==> src/rtl/alu_operand_regfile_if.sv <==
`default_nettype none
// ============================================================================
//  Module      : alu_operand_regfile_if
//  Description : Bundle of the operand register file bus. It holds the two
//                asynchronous read ports, the ALU result write port with its
//                flag capture strobe, the external/immediate load port, and
//                the registered status flags.
//                  master : the CPU control/ALU side. It drives addresses,
//                           write data and enables, and receives operands and
//                           flags.
//                  slave  : the register file itself.
//  Revision    : 1.0 - initial release
// ============================================================================
interface alu_operand_regfile_if #(
  parameter int DATA_W = 8,
  parameter int ADDR_W = 3
);

  // Operand read ports (combinational, zero latency)
  logic [ADDR_W-1:0] rd_addr_a;
  logic [DATA_W-1:0] rd_data_a;
  logic [ADDR_W-1:0] rd_addr_b;
  logic [DATA_W-1:0] rd_data_b;

  // ALU result write port
  logic              wr_en;
  logic [ADDR_W-1:0] wr_addr;
  logic [DATA_W-1:0] wr_data;

  // External / immediate load port
  logic              ld_en;
  logic [ADDR_W-1:0] ld_addr;
  logic [DATA_W-1:0] ld_data;

  // Status flag capture and outputs
  logic              flag_we;
  logic              carry_in;
  logic              flag_c;
  logic              flag_z;
  logic              flag_n;

  modport master (
    output rd_addr_a,
    input  rd_data_a,
    output rd_addr_b,
    input  rd_data_b,
    output wr_en,
    output wr_addr,
    output wr_data,
    output ld_en,
    output ld_addr,
    output ld_data,
    output flag_we,
    output carry_in,
    input  flag_c,
    input  flag_z,
    input  flag_n
  );

  modport slave (
    input  rd_addr_a,
    output rd_data_a,
    input  rd_addr_b,
    output rd_data_b,
    input  wr_en,
    input  wr_addr,
    input  wr_data,
    input  ld_en,
    input  ld_addr,
    input  ld_data,
    input  flag_we,
    input  carry_in,
    output flag_c,
    output flag_z,
    output flag_n
  );

endinterface
`default_nettype wire

==> src/rtl/alu_operand_regfile.sv <==
`default_nettype none
// ============================================================================
//  Module      : alu_operand_regfile
//  Description : Operand register file and status-flag register for the 8-bit
//                ALU datapath. Two combinational read ports feed the ALU
//                operands. The ALU result is written back through one write
//                port, and a second port loads external or immediate data.
//                The carry flag is captured from the ALU, and the zero and
//                negative flags are derived from the result.
//  Ports       : clk        - system clock, rising-edge active
//                rst_n      - asynchronous active-low reset
//                bus.slave  - read ports A/B, result write port, load port,
//                             flag capture strobe/carry input, flag outputs
//  Parameters  : DATA_W     - register / data width
//                ADDR_W     - register address width
//                NUM_REGS   - implemented registers (<= 2**ADDR_W)
//                DATA_W and ADDR_W must match the bound interface instance.
//  Revision    : 1.0 - initial release
// ============================================================================
module alu_operand_regfile #(
  parameter int DATA_W   = 8,
  parameter int ADDR_W   = 3,
  parameter int NUM_REGS = 8
) (
  input  wire logic             clk,
  input  wire logic             rst_n,
  alu_operand_regfile_if.slave  bus
);

  // --------------------------------------------------------------------------
  // Storage
  // --------------------------------------------------------------------------
  logic [DATA_W-1:0] reg_q [NUM_REGS];
  logic [DATA_W-1:0] reg_d [NUM_REGS];

  logic              flag_c_q;
  logic              flag_z_q;
  logic              flag_n_q;
  logic              flag_c_d;
  logic              flag_z_d;
  logic              flag_n_d;

  // One-hot write selects per port. An address at or above NUM_REGS matches
  // no register, so the write is ignored and has no side effects.
  logic [NUM_REGS-1:0] wr_sel;
  logic [NUM_REGS-1:0] ld_sel;

  logic [DATA_W-1:0] rd_data_a_w;
  logic [DATA_W-1:0] rd_data_b_w;

  // --------------------------------------------------------------------------
  // Write address decode
  // --------------------------------------------------------------------------
  for (genvar gi = 0; gi < NUM_REGS; gi++) begin : g_dec
    assign wr_sel[gi] = bus.wr_en && (bus.wr_addr == ADDR_W'(gi));
    assign ld_sel[gi] = bus.ld_en && (bus.ld_addr == ADDR_W'(gi));
  end

  // --------------------------------------------------------------------------
  // Register next state. The load port takes priority over the result port
  // when both target the same register.
  // --------------------------------------------------------------------------
  always_comb begin
    for (int i = 0; i < NUM_REGS; i++) begin
      reg_d[i] = reg_q[i];
      if (ld_sel[i]) begin
        reg_d[i] = bus.ld_data;
      end else if (wr_sel[i]) begin
        reg_d[i] = bus.wr_data;
      end
    end
  end

  always_ff @(posedge clk or negedge rst_n) begin
    if (!rst_n) begin
      for (int i = 0; i < NUM_REGS; i++) begin
        reg_q[i] <= '0;
      end
    end else begin
      for (int i = 0; i < NUM_REGS; i++) begin
        reg_q[i] <= reg_d[i];
      end
    end
  end

  // --------------------------------------------------------------------------
  // Status flags. These are taken from wr_data whether or not wr_en is set,
  // so that compare-style operations update the flags without a writeback.
  // --------------------------------------------------------------------------
  always_comb begin
    flag_c_d = flag_c_q;
    flag_z_d = flag_z_q;
    flag_n_d = flag_n_q;
    if (bus.flag_we) begin
      flag_c_d = bus.carry_in;
      flag_z_d = (bus.wr_data == '0);
      flag_n_d = bus.wr_data[DATA_W-1];
    end
  end

  always_ff @(posedge clk or negedge rst_n) begin
    if (!rst_n) begin
      flag_c_q <= 1'b0;
      flag_z_q <= 1'b0;
      flag_n_q <= 1'b0;
    end else begin
      flag_c_q <= flag_c_d;
      flag_z_q <= flag_z_d;
      flag_n_q <= flag_n_d;
    end
  end

  // --------------------------------------------------------------------------
  // Read ports. These read only the stored contents and have no bypass from
  // the write ports. A bypass would close a combinational loop through the
  // ALU (rd_data -> ALU -> wr_data). An out-of-range address reads 0.
  // --------------------------------------------------------------------------
  always_comb begin
    rd_data_a_w = '0;
    rd_data_b_w = '0;
    for (int i = 0; i < NUM_REGS; i++) begin
      if (bus.rd_addr_a == ADDR_W'(i)) begin
        rd_data_a_w = reg_q[i];
      end
      if (bus.rd_addr_b == ADDR_W'(i)) begin
        rd_data_b_w = reg_q[i];
      end
    end
  end

  assign bus.rd_data_a = rd_data_a_w;
  assign bus.rd_data_b = rd_data_b_w;
  assign bus.flag_c    = flag_c_q;
  assign bus.flag_z    = flag_z_q;
  assign bus.flag_n    = flag_n_q;

endmodule
`default_nettype wire

==> src/flat_wrapper.sv <==
// flat-port wrapper written by rule: the top's interface ports become plain ports
module alu_operand_regfile_flat 
#(
  parameter int DATA_W   = 8,
  parameter int ADDR_W   = 3,
  parameter int NUM_REGS = 8
)
  (clk, rst_n, bus_rd_addr_a, bus_rd_data_a, bus_rd_addr_b, bus_rd_data_b, bus_wr_en, bus_wr_addr, bus_wr_data, bus_ld_en, bus_ld_addr, bus_ld_data, bus_flag_we, bus_carry_in, bus_flag_c, bus_flag_z, bus_flag_n);
  alu_operand_regfile_if #(.DATA_W(DATA_W), .ADDR_W(ADDR_W)) bus_i ();
  input  wire logic clk;
  input  wire logic rst_n;
  input wire logic [$bits(bus_i.rd_addr_a)-1:0] bus_rd_addr_a;
  output wire logic [$bits(bus_i.rd_data_a)-1:0] bus_rd_data_a;
  input wire logic [$bits(bus_i.rd_addr_b)-1:0] bus_rd_addr_b;
  output wire logic [$bits(bus_i.rd_data_b)-1:0] bus_rd_data_b;
  input wire logic [$bits(bus_i.wr_en)-1:0] bus_wr_en;
  input wire logic [$bits(bus_i.wr_addr)-1:0] bus_wr_addr;
  input wire logic [$bits(bus_i.wr_data)-1:0] bus_wr_data;
  input wire logic [$bits(bus_i.ld_en)-1:0] bus_ld_en;
  input wire logic [$bits(bus_i.ld_addr)-1:0] bus_ld_addr;
  input wire logic [$bits(bus_i.ld_data)-1:0] bus_ld_data;
  input wire logic [$bits(bus_i.flag_we)-1:0] bus_flag_we;
  input wire logic [$bits(bus_i.carry_in)-1:0] bus_carry_in;
  output wire logic [$bits(bus_i.flag_c)-1:0] bus_flag_c;
  output wire logic [$bits(bus_i.flag_z)-1:0] bus_flag_z;
  output wire logic [$bits(bus_i.flag_n)-1:0] bus_flag_n;
  assign bus_i.rd_addr_a = bus_rd_addr_a;
  assign bus_rd_data_a = bus_i.rd_data_a;
  assign bus_i.rd_addr_b = bus_rd_addr_b;
  assign bus_rd_data_b = bus_i.rd_data_b;
  assign bus_i.wr_en = bus_wr_en;
  assign bus_i.wr_addr = bus_wr_addr;
  assign bus_i.wr_data = bus_wr_data;
  assign bus_i.ld_en = bus_ld_en;
  assign bus_i.ld_addr = bus_ld_addr;
  assign bus_i.ld_data = bus_ld_data;
  assign bus_i.flag_we = bus_flag_we;
  assign bus_i.carry_in = bus_carry_in;
  assign bus_flag_c = bus_i.flag_c;
  assign bus_flag_z = bus_i.flag_z;
  assign bus_flag_n = bus_i.flag_n;
  alu_operand_regfile #(.DATA_W(DATA_W), .ADDR_W(ADDR_W), .NUM_REGS(NUM_REGS)) u_core (.clk(clk), .rst_n(rst_n), .bus(bus_i));
endmodule
==> config.mk <==
export PLATFORM = asap7
export DESIGN_NAME = alu_operand_regfile_flat
export DESIGN_NICKNAME = d
export VERILOG_FILES = /design/src/rtl/alu_operand_regfile_if.sv /design/src/rtl/alu_operand_regfile.sv /design/src/flat_wrapper.sv
export SDC_FILE = /design/constraint.sdc
export NUM_CORES = 1
export LEC_CHECK = 0
export ABC_AREA = 1
export CAP_MARGIN = 20
export CELL_PAD_IN_SITES_DETAIL_PLACEMENT = 0
export CELL_PAD_IN_SITES_GLOBAL_PLACEMENT = 1
export CORE_MARGIN = 1
export CORE_UTILIZATION = 25
export CORNER = WC
export CTS_BUF_LIST = BUFx4_ASAP7_75t_R
export CTS_CLUSTER_SIZE = 14
export DETAILED_ROUTE_END_ITERATION = 8
export DONT_BUFFER_PORTS = 1
export PLACE_DENSITY = 0.54
export SLEW_MARGIN = 10
export SYNTH_ARGS = -nofsm -noshare
export SYNTH_HDL_FRONTEND = slang
export SYNTH_SLANG_ARGS = --single-unit
==> constraint.sdc <==
# times in ps, capacitances in fF
create_clock -name clk -period 565 [get_ports clk]
set_input_delay 113 -clock clk [delete_from_list [all_inputs] [get_ports clk]]
set_output_delay 113 -clock clk [all_outputs]
set_load 1 [all_outputs]
# ---- Word level (Yosys, flattened, before mapping)
# Cells that the tools add are included.
dict set report classes {
  eq_ne 28
  muxes 32
  n_reduce_logical 29
}
# operator n
set ops {}
lappend ops {{8-bit 2-to-1 mux} 32}
lappend ops {{3-bit == test (second input constant)} 16}
lappend ops {{3-bit by 2-bit == test with 1-bit output (second input constant)} 8}
lappend ops {{1-bit logical AND} 16}
lappend ops {{2-bit nonzero test} 8}
lappend ops {{3-bit by 1-bit == test with 1-bit output (second input constant)} 4}
lappend ops {{3-bit logical NOT} 4}
lappend ops {{8-bit logical NOT} 1}
dict set report totals {
  elab_cells 100
  reg_bits 67
  output_inout_bits 19
  in_bits 34
}

# ---- Longest topological paths before layout
# Gate-level depths: netlist of the first run.
dict set report depth {
  word_depth 9
  ltp_mapped 8
  ltp_nobuf 6
}

# ---- Worst setup path after synthesis of the first run
# OpenSTA, ideal clock, no wires.
dict set report synth_path {
  path_kind {input port to output port}
  from {in bus_rd_addr_a[1]}
  to {out bus_rd_data_a[5]}
  path_stages 8
  t_arrival_ps 314.0
  setup_slack_ps 138.0
  t_required_ps 452.0
  n_path_buf 2
  path_cell_list {BUFx6f > INVx4 > NOR2x2 > BUFx12f > NAND3x1 > NAND2x1 > NOR2x1 > NAND2x2}
}
dict set report synth_via {
  elab_chain_cells 9
  elab_cells_between_ends 16
}
# element line
set synth_lines {}
lappend synth_lines {{start, declared} flat_wrapper.sv:12} ;# input wire logic [$bits(bus_i.rd_addr_a)-1:0] bus_rd_addr_a;
lappend synth_lines {{3-bit logical NOT} alu_operand_regfile.sv:122} ;# if (bus.rd_addr_a == ADDR_W'(i)) begin
lappend synth_lines {{8-bit 2-to-1 mux (7 in a row)} alu_operand_regfile.sv:122}
lappend synth_lines {{8-bit 2-to-1 mux (*)} alu_operand_regfile.sv:122}
lappend synth_lines {{end, declared} flat_wrapper.sv:13} ;# output wire logic [$bits(bus_i.rd_data_a)-1:0] bus_rd_data_a;
# Every way passes the cells marked *; elsewhere a longest branch is shown, timed or not.

# ---- Worst setup path after layout of the first run
dict set report layout_path {
  from {in bus_rd_addr_b[2]}
  to {out bus_rd_data_b[1]}
}
dict set report layout_via {
  elab_chain_cells 9
  elab_cells_between_ends 16
}
# element line
set layout_lines {}
lappend layout_lines {{start, declared} flat_wrapper.sv:14} ;# input wire logic [$bits(bus_i.rd_addr_b)-1:0] bus_rd_addr_b;
lappend layout_lines {{3-bit logical NOT} alu_operand_regfile.sv:125} ;# if (bus.rd_addr_b == ADDR_W'(i)) begin
lappend layout_lines {{8-bit 2-to-1 mux (7 in a row)} alu_operand_regfile.sv:125}
lappend layout_lines {{8-bit 2-to-1 mux (*)} alu_operand_regfile.sv:125}
lappend layout_lines {{end, declared} flat_wrapper.sv:15} ;# output wire logic [$bits(bus_i.rd_data_b)-1:0] bus_rd_data_b;
# Marked as above.

==> out/metrics.yaml, run 1 <==
synth_seq_cells: 67
path_clk_slew_ps: 36
arrival_ps: 356
synth_top_cells_by_count: "NAND3x1, OAI21x1, NOR2x1"
dr.pass1.iters: 6
syn_to_final_growth_pct: 1.40
synth.distinct_cells: 27
yosys_most_used_dff: "DFFASRHQNx1"
ant_nets: 0
grt_pass1_vias: 5490
rsz0062_at_grt: "false"
slew_headroom: 0.204
numPortBuffers: 0
tns_ps: 0
grt_overflow: 0
diodes: 0
outcome: "finished, final reports clean"
core_area_sq_um: 400
design.die.area_sq_um: 488
die_h_um: 22.1
vias: 6307
ir_drop_mv: 1.05
postCtsSetupBuffers: 0
finalCriticalPeriod_ps: 469
synth.top_cell.area_share: 0.252
drive_above_1_share: 0.222
clock-skew-final_ps: 0
cts_made_buffers: 9
yosys_warnings: 1
switchingPower_mw: 0.154
power_frac_clock: 0.202
drt_wl_total_um: 2480
dpl_cell_area_sq_um: 101
synth_area_leaders: "DFFASRHQNx1, NAND3x1, OAI21x1, NOR2x1, OA21x2"
max_clock_freq_mhz: 2130
regToRegSetupSlack_ps: 346
worst_slew_pin_slew_ps: 255
cts_tree: "done"
drv_slew: 0
yosysSeqAreaShare: 0.252
clock_path_buffers: 2
gp_congestion: 0.558
required_ps: 452
fin_crit_sh: 0.830
io-pin-count: 53
drc: 0
synthArstFlopShare: 1.00
startpoint_type: "input pin"
clock_latency_ps: 94
clkSinkCount: 67
swShare: 0.433
start_util: 0.252
p_comb_frac: 0.413
power.leakage_nw: 923
avgSynthCellArea_sq_um: 0.139
die_w_um: 22.1
drv_cap: 0
hold_viol_final: 0
setup-violations-final: 0
powerDensity_nw_per_um2: 3490
initialDrtViolationCount: 120
worst-path-max-fanout: 26
grt_max_degree: 68
yosys.area.top_type: "DFFASRHQNx1"
hold_ws_ps: 18.0
fin_nets: 785
h-tree-depth: 3
vias_per_cell: 6.98
grt_pass1_wl_um: 3620
grtUsageTotal: 0.0625
yosysMostFrequentCell: "NAND3x1"
worstSetupPathType: "in2out"
wl_per_cell_um: 2.74
syn-instance-count: 726
internal_power_mw: 0.202
fp-row-count: 74
stdcell_area_sq_um: 102
min_path_type: "in2reg"
p_seq_frac: 0.385
dp_hpwl_um: 1780
root_buffer: "BUFx4"
syn-cell-area_sq_um: 101
cp-end-kind: "output port"
-- cells by family after synthesis --
kind of cell	count (synthesis)	share of synthesized area
other	1	0.000434
buffers and inverters	146	0.120
AND/OR/NAND/NOR	349	0.447
flip-flops	67	0.252
AO/OA/AOI/OAI	163	0.181
-- power groups by stage --
stage | clock, mW | sequential (mW) | combinational [mW]
floorplan | 0 | 0.138 | 0.141
global placement | 0 | 0.140 | 0.147
detailed placement | 0 | 0.140 | 0.147
CTS | 0.0744 | 0.138 | 0.150
global route | 0.0769 | 0.139 | 0.157
finish | 0.0721 | 0.137 | 0.148
-- cell usage in the layout (no fill, tap or decap), types with 7 or more instances in the layout --
cell         Yosys  routed
AOI21x1          9       9
BUFx4            0      10
DFFASRHQNx1     67      67
INVx1           67      67
INVx2           15      18
NAND2x1         39      39
NAND2x2         34      34
NAND3x1        152     152
NOR2x1          87      87
NOR2x2          23      23
OA21x2          56      56
OAI21x1         95      95
OR2x2            7       7
TIEHIx1          1      67
-- metal layers --
layer,GRT usage,vias to the layer above,wire [um]
M6,0,0,0
M3,0.122,249,1180
M2,0.155,3692,1100
M4,0.0178,29,157
M5,0.00999,0,40
M1,-,2337,-
M7,0,-,0
-- critical path, stage by stage --
cell     delay (ps)
INVx4            45
BUFx2            78
NAND3x1          26
NAND2x1          31
NOR2x1           25
NAND2x2          24
-- final cells by class --
class / count / area [sq um]
clock buffer: 10 / 1.02
clock inverter: 6 / 0.394
fill: 1797 / 298
inverter: 88 / 4.30
multi-input combinational: 512 / 63.3
sequential: 67 / 25.4
tap: 148 / 4.32
tie: 67 / 2.93
timing repair buffer: 6 / 0.612
-- state kept, by name, summed over array words and instances (netlist names) --
register / cells
u_core.bus.flag_n: 1
u_core.reg_q: 64
u_core.bus.flag_c: 1
u_core.bus.flag_z: 1
-- path summary, 6_finish.rpt --
path,start,end,cells after the start
max,bus_rd_addr_b[2],bus_rd_data_b[1],6
min,bus_flag_we,u_core.bus.flag_c,1
max reg2reg,u_core.reg_q[39],u_core.reg_q[39],3
min reg2reg,u_core.bus.flag_n,u_core.bus.flag_n,1
max in group asynchronous,rst_n,u_core.reg_q[58],1
min in group asynchronous,rst_n,u_core.reg_q[14],1
-- timing repair --
action	CTS	global route
hold buffers	1	0
endpoints found under the hold margin	67	0
endpoints found under the setup margin	0	0
-- through the flow --
stage	total power, mW	setup slack (ps)	std cells	util
after detailed placement	0.287	93.8	887	0.252
after floorplan	0.279	138	792	-
final	0.357	95.8	904	0.255
after CTS	0.362	93.7	904	0.255
after global routing	0.373	83.8	904	0.255
after global placement	0.287	95.5	887	0.252
Note: power is estimated with default switching activity, not from simulation.
==> inputs of run 2 (changes only) <==
==> constraint.sdc (replaced) <==
# times in ps, capacitances in fF
create_clock -name clk -period 460 [get_ports clk]
set_input_delay 92 -clock clk [delete_from_list [all_inputs] [get_ports clk]]
set_output_delay 92 -clock clk [all_outputs]
set_load 1 [all_outputs]
==> run 2 against run 1 <==
Critical path depth decreased by 1. Sequential power grew 23%. Non-clock buffer count grew 30. Setup slack lost 71 ps. Combinational power increased by 28%. Core utilization is 0.66 points higher. Critical endpoint is now bus_rd_data_a[1]. Largest cell class unchanged. Highest routed layer unchanged.
==> out/metrics.yaml, run 2 (synthesis gave the netlist of run 1 again) <==
outcome: "finished, final reports clean"
worst-path-max-fanout: 3
hold_viol_final: 0
drv_slew: 0
syn_to_final_growth_pct: 4.02
initialDrtViolationCount: 59
diodes: 0
r2r_cells: 2
h-tree-depth: 3
startpoint_type: "register"
drt_wl_total_um: 2510
worstSetupPathType: "reg2out"
gp_congestion: 0.543
fp-row-count: 74
fin_util: 0.262
regToRegSetupSlack_ps: 241
path_clk_slew_ps: 35
fill_cells: 1837
cp-end-kind: "output port"
max_clock_freq_mhz: 2300
dpl_cell_area_sq_um: 102
dr.pass1.iters: 4
start_util: 0.252
clock_path_buffers: 2
top_register: "u_core.reg_q"
layout_common_cells: "NAND3x1, OAI21x1, NOR2x1"
numPortBuffers: 0
drc: 0
rsz0062_at_grt: "false"
powerDensity_nw_per_um2: 4250
grtUsageTotal: 0.0642
min_path_type: "in2reg"
cts_tree: "done"
dpl_worst_slack_ps: 56.7
critPathLaunch: "u_core.reg_q[25]"
wl_per_cell_um: 2.69
drv_cap: 0
dpl.cell_count: 896
arrival_ps: 343
tns_ps: 0
fin_nets: 815
grt_overflow: 0
die_h_um: 22.1
design.die.area_sq_um: 488
final_cells: 933
die_w_um: 22.1
p_total_mw: 0.446
worst_slew_pin_slew_ps: 228
grt_pass1_wl_um: 3690
hold_ws_ps: 24.0
stdcell_area_sq_um: 105
final_common_cell: "NAND3x1"
fin_crit_sh: 0.945
cts_made_buffers: 9
drive_above_1_share: 0.251
root_buffer: "BUFx4"
clock-skew-final_ps: 0
clkSinkCount: 67
r2r_end: "u_core.reg_q[0]"
ant_nets: 0
timing.final.ws_setup_ps: 25.2
required_ps: 368
power.leakage_nw: 973
io-pin-count: 53
slew_headroom: 0.288
ir_drop_mv: 1.18
vias: 6305
core_area_sq_um: 400
worstReg2RegStart: "u_core.reg_q[0]"
setup-violations-final: 0
dp_hpwl_um: 1810
clock_latency_ps: 94
grt_max_degree: 68
finalCriticalPeriod_ps: 435
grt_pass1_vias: 5730
vias_per_cell: 6.76
crit_end: "bus_rd_data_a[1]"
largest_reg_flops: 64
## run 2: critical path, stage by stage (launching register included)
cell and delay (ps):
DFFASRHQNx1 90, INVx1 47, NAND3x1 28, OAI21x1 25
NOR2x2 30, NAND2x2 25
## run 2: area by class of cell
type	count	area [sq um]	share of cell area
multi-input cells	512	63.3	0.603
flip-flops and latches	67	25.4	0.242
well taps	148	4.32	0.0411
inverters	88	4.30	0.0410
repair buffers	36	3.30	0.0314
tie cells	67	2.93	0.0279
clock buffers	11	1.12	0.0107
clock inverters	4	0.248	0.00236
## run 2: worst min-delay path by stage
stage                 start                 to  slack [ps]  depth (start not counted)
3_3_place_gp          rst_n   u_core.reg_q[11]          67                          0
4_1_cts         bus_flag_we  u_core.bus.flag_n        0.08                          2
2_1_floorplan         rst_n  u_core.bus.flag_c          64                          0
3_5_place_dp          rst_n   u_core.reg_q[11]          67                          0
6_report       bus_carry_in  u_core.bus.flag_c          24                          2
5_1_grt        bus_carry_in  u_core.bus.flag_c          16                          2
## run 2: what timing repair did
| action | 4_1_cts | 5_1_grt |
|---|---|---|
| endpoints found under the setup margin | 0 | 0 |
| hold endpoints to repair | 123 | 2 |
| hold buffers | 20 | 2 |
| setup buffers | 0 | 0 |
## run 2: per-layer routing
layer | wire, um | GRT usage | up-vias
M2 | 1080 | 0.151 | 3645
M6 | 0 | 0 | 0
M7 | 0 | 0 | -
M1 | - | - | 2396
M3 | 1220 | 0.127 | 229
M4 | 162 | 0.0195 | 35
M5 | 50 | 0.0150 | 0
## run 2: power by group
part           total [mW]  internal (mW)  switching [mW]
registers           0.169          0.152          0.0165
logic               0.189         0.0650           0.123
clock network      0.0879         0.0356          0.0524
==> inputs of run 3 (changes only) <==
--- a/config.mk
+++ b/config.mk
@@ -10,13 +10,13 @@
 export CELL_PAD_IN_SITES_DETAIL_PLACEMENT = 0
 export CELL_PAD_IN_SITES_GLOBAL_PLACEMENT = 1
 export CORE_MARGIN = 1
-export CORE_UTILIZATION = 25
+export CORE_UTILIZATION = 30
 export CORNER = WC
 export CTS_BUF_LIST = BUFx4_ASAP7_75t_R
 export CTS_CLUSTER_SIZE = 14
 export DETAILED_ROUTE_END_ITERATION = 8
 export DONT_BUFFER_PORTS = 1
-export PLACE_DENSITY = 0.54
+export PLACE_DENSITY = 0.61
 export SLEW_MARGIN = 10
 export SYNTH_ARGS = -nofsm -noshare
 export SYNTH_HDL_FRONTEND = slang
==> run 3 against run 2 <==
Core utilization grew 5.3 points. Highest routed layer unchanged. Routed wire length shrank 2.2%. Sequential share of layout area increased by 0.11 points. Sequential power about the same. Clock power rose by 2%. Via count up 2.3%. Global-route usage increased by 0.99 points. Maximum frequency down 0.88%. Cell count shrank 1.6%. Non-clock buffer count fell by 2.
==> out/metrics.yaml, run 3 (synthesis gave the netlist of run 1 again) <==
p_total_mw: 0.446
io-pin-count: 53
wl_per_cell_um: 2.68
r2r_cells: 3
fp-row-count: 67
dp_hpwl_um: 1760
vias: 6453
top_register: "u_core.reg_q"
clock-skew-final_ps: 0
gp_congestion: 0.554
postCtsSetupBuffers: 0
crit_buf_inv: 1
fin_crit_sh: 0.954
outcome: "finished, final reports clean"
startpoint_type: "register"
p_comb_frac: 0.421
worst_slew_pin_slew_ps: 226
dr.pass1.iters: 3
final_common_cell: "NAND3x1"
tns_ps: 0
numPortBuffers: 0
grt_overflow: 0
swShare: 0.438
h-tree-depth: 3
ant_nets: 0
layout_common_cells: "NAND3x1, OAI21x1, NOR2x1"
core_area_sq_um: 331
min_path_type: "in2async"
path_clk_slew_ps: 40
worstReg2RegStart: "u_core.reg_q[34]"
hold_buffers: 19
crit_path_cell_trace: "INVx1 -> NAND3x1 -> NAND2x1 -> NOR2x1 -> NAND2x2"
grt_max_degree: 68
max_clock_freq_mhz: 2280
crit_family: "simple AND/OR/NAND/NOR gates"
fin_nets: 813
cp-end-kind: "output port"
initialDrtViolationCount: 98
setup-violations-final: 0
start_util: 0.305
drt_wl_total_um: 2460
clock_path_buffers: 2
syn_to_final_growth_pct: 3.54
wl_m2_um: 1130
grt_pass1_wl_um: 3630
finalCriticalPeriod_ps: 439
powerDensity_nw_per_um2: 4270
required_ps: 368
root_buffer: "BUFx4"
grt_pass1_vias: 5743
drive_above_1_share: 0.250
diodes: 0
power.leakage_nw: 972
switchingPower_mw: 0.196
p_seq_frac: 0.379
worstSetupPathType: "reg2out"
slowest_delay_ps: 91
slew_headroom: 0.294
cts_tree: "done"
clock_latency_ps: 96
regToRegSetupSlack_ps: 232
drv_slew: 0
crit_slowest_cell: "DFFASRHQNx1"
cts_made_buffers: 9
die_w_um: 20.3
drc: 0
drv_cap: 0
hold_viol_final: 0
ir_drop_mv: 1.07
die_h_um: 20.3
worst-path-max-fanout: 3
vias_per_cell: 7.03
clkSinkCount: 67
m4WireLength_um: 185
grtUsageTotal: 0.0741
rsz0062_at_grt: "false"
largest_reg_flops: 64
arrival_ps: 347
r2r_end: "u_core.reg_q[34]"
design.die.area_sq_um: 413
internal_power_mw: 0.250
wl_m3_um: 1110
power_frac_clock: 0.200
==> run 3: changes by cell type in the layout (fill, tap and decap cells not counted) <==
cell    change
BUFx4       -2
BUFx2       -1
INVx5       +2
INVx4       +1
BUFx5       -2
BUFx6f      +1
==> run 3: layer usage <==
metal  GRT usage  part of all wire  vias to the layer above
M2         0.193              0.46                     3753
M6             0                 0                        0
M5        0.0120             0.015                        0
M1             -                 -                     2393
M4        0.0222             0.075                       26
M3         0.135              0.45                      281
M7             0                 0                        -
==> run 3: power groups by stage <==
stage	Sequential [mW]	Combinational, mW	Clock (mW)
floorplan	0.170	0.173	0
global placement	0.173	0.179	0
detailed placement	0.173	0.180	0
CTS	0.169	0.190	0.0910
global route	0.171	0.200	0.0947
finish	0.169	0.188	0.0894
==> run 3: worst max-delay path by stage <==
| stage | startpoint | to | depth (start not counted) |
|---|---|---|---|
| after floorplan | bus_rd_addr_a[1] | bus_rd_data_a[5] | 8 |
| after global placement | bus_rd_addr_a[2] | bus_rd_data_a[4] | 5 |
| after detailed placement | bus_rd_addr_a[2] | bus_rd_data_a[6] | 5 |
| after CTS | u_core.reg_q[22] | bus_rd_data_b[6] | 5 |
| after global routing | u_core.reg_q[22] | bus_rd_data_a[6] | 5 |
| final | u_core.reg_q[21] | bus_rd_data_b[5] | 5 |
==> run 3: through the flow <==
stage / hold slack, ps / setup WS [ps] / instances / cell area (sq um) / util
floorplan: 63.8 / 75.0 / 792 / 104 / -
global placement: 68.1 / 55.5 / 883 / 101 / 0.306
detailed placement: 68.2 / 51.1 / 883 / 101 / 0.306
CTS: 7.92 / 20.9 / 918 / 104 / 0.315
global route: 1.13 / 4.86 / 918 / 104 / 0.315
finish: 2.49 / 21.3 / 918 / 104 / 0.315
==> run 3: final cells by class <==
class | instances | area (sq um)
fill | 1587 | 227
inverter | 88 | 4.30
multi-input combinational | 512 | 63.3
tie | 67 | 2.93
clock inverter | 7 | 0.539
tap | 134 | 3.91
sequential | 67 | 25.4
timing repair buffer | 34 | 3.13
clock buffer | 9 | 0.919
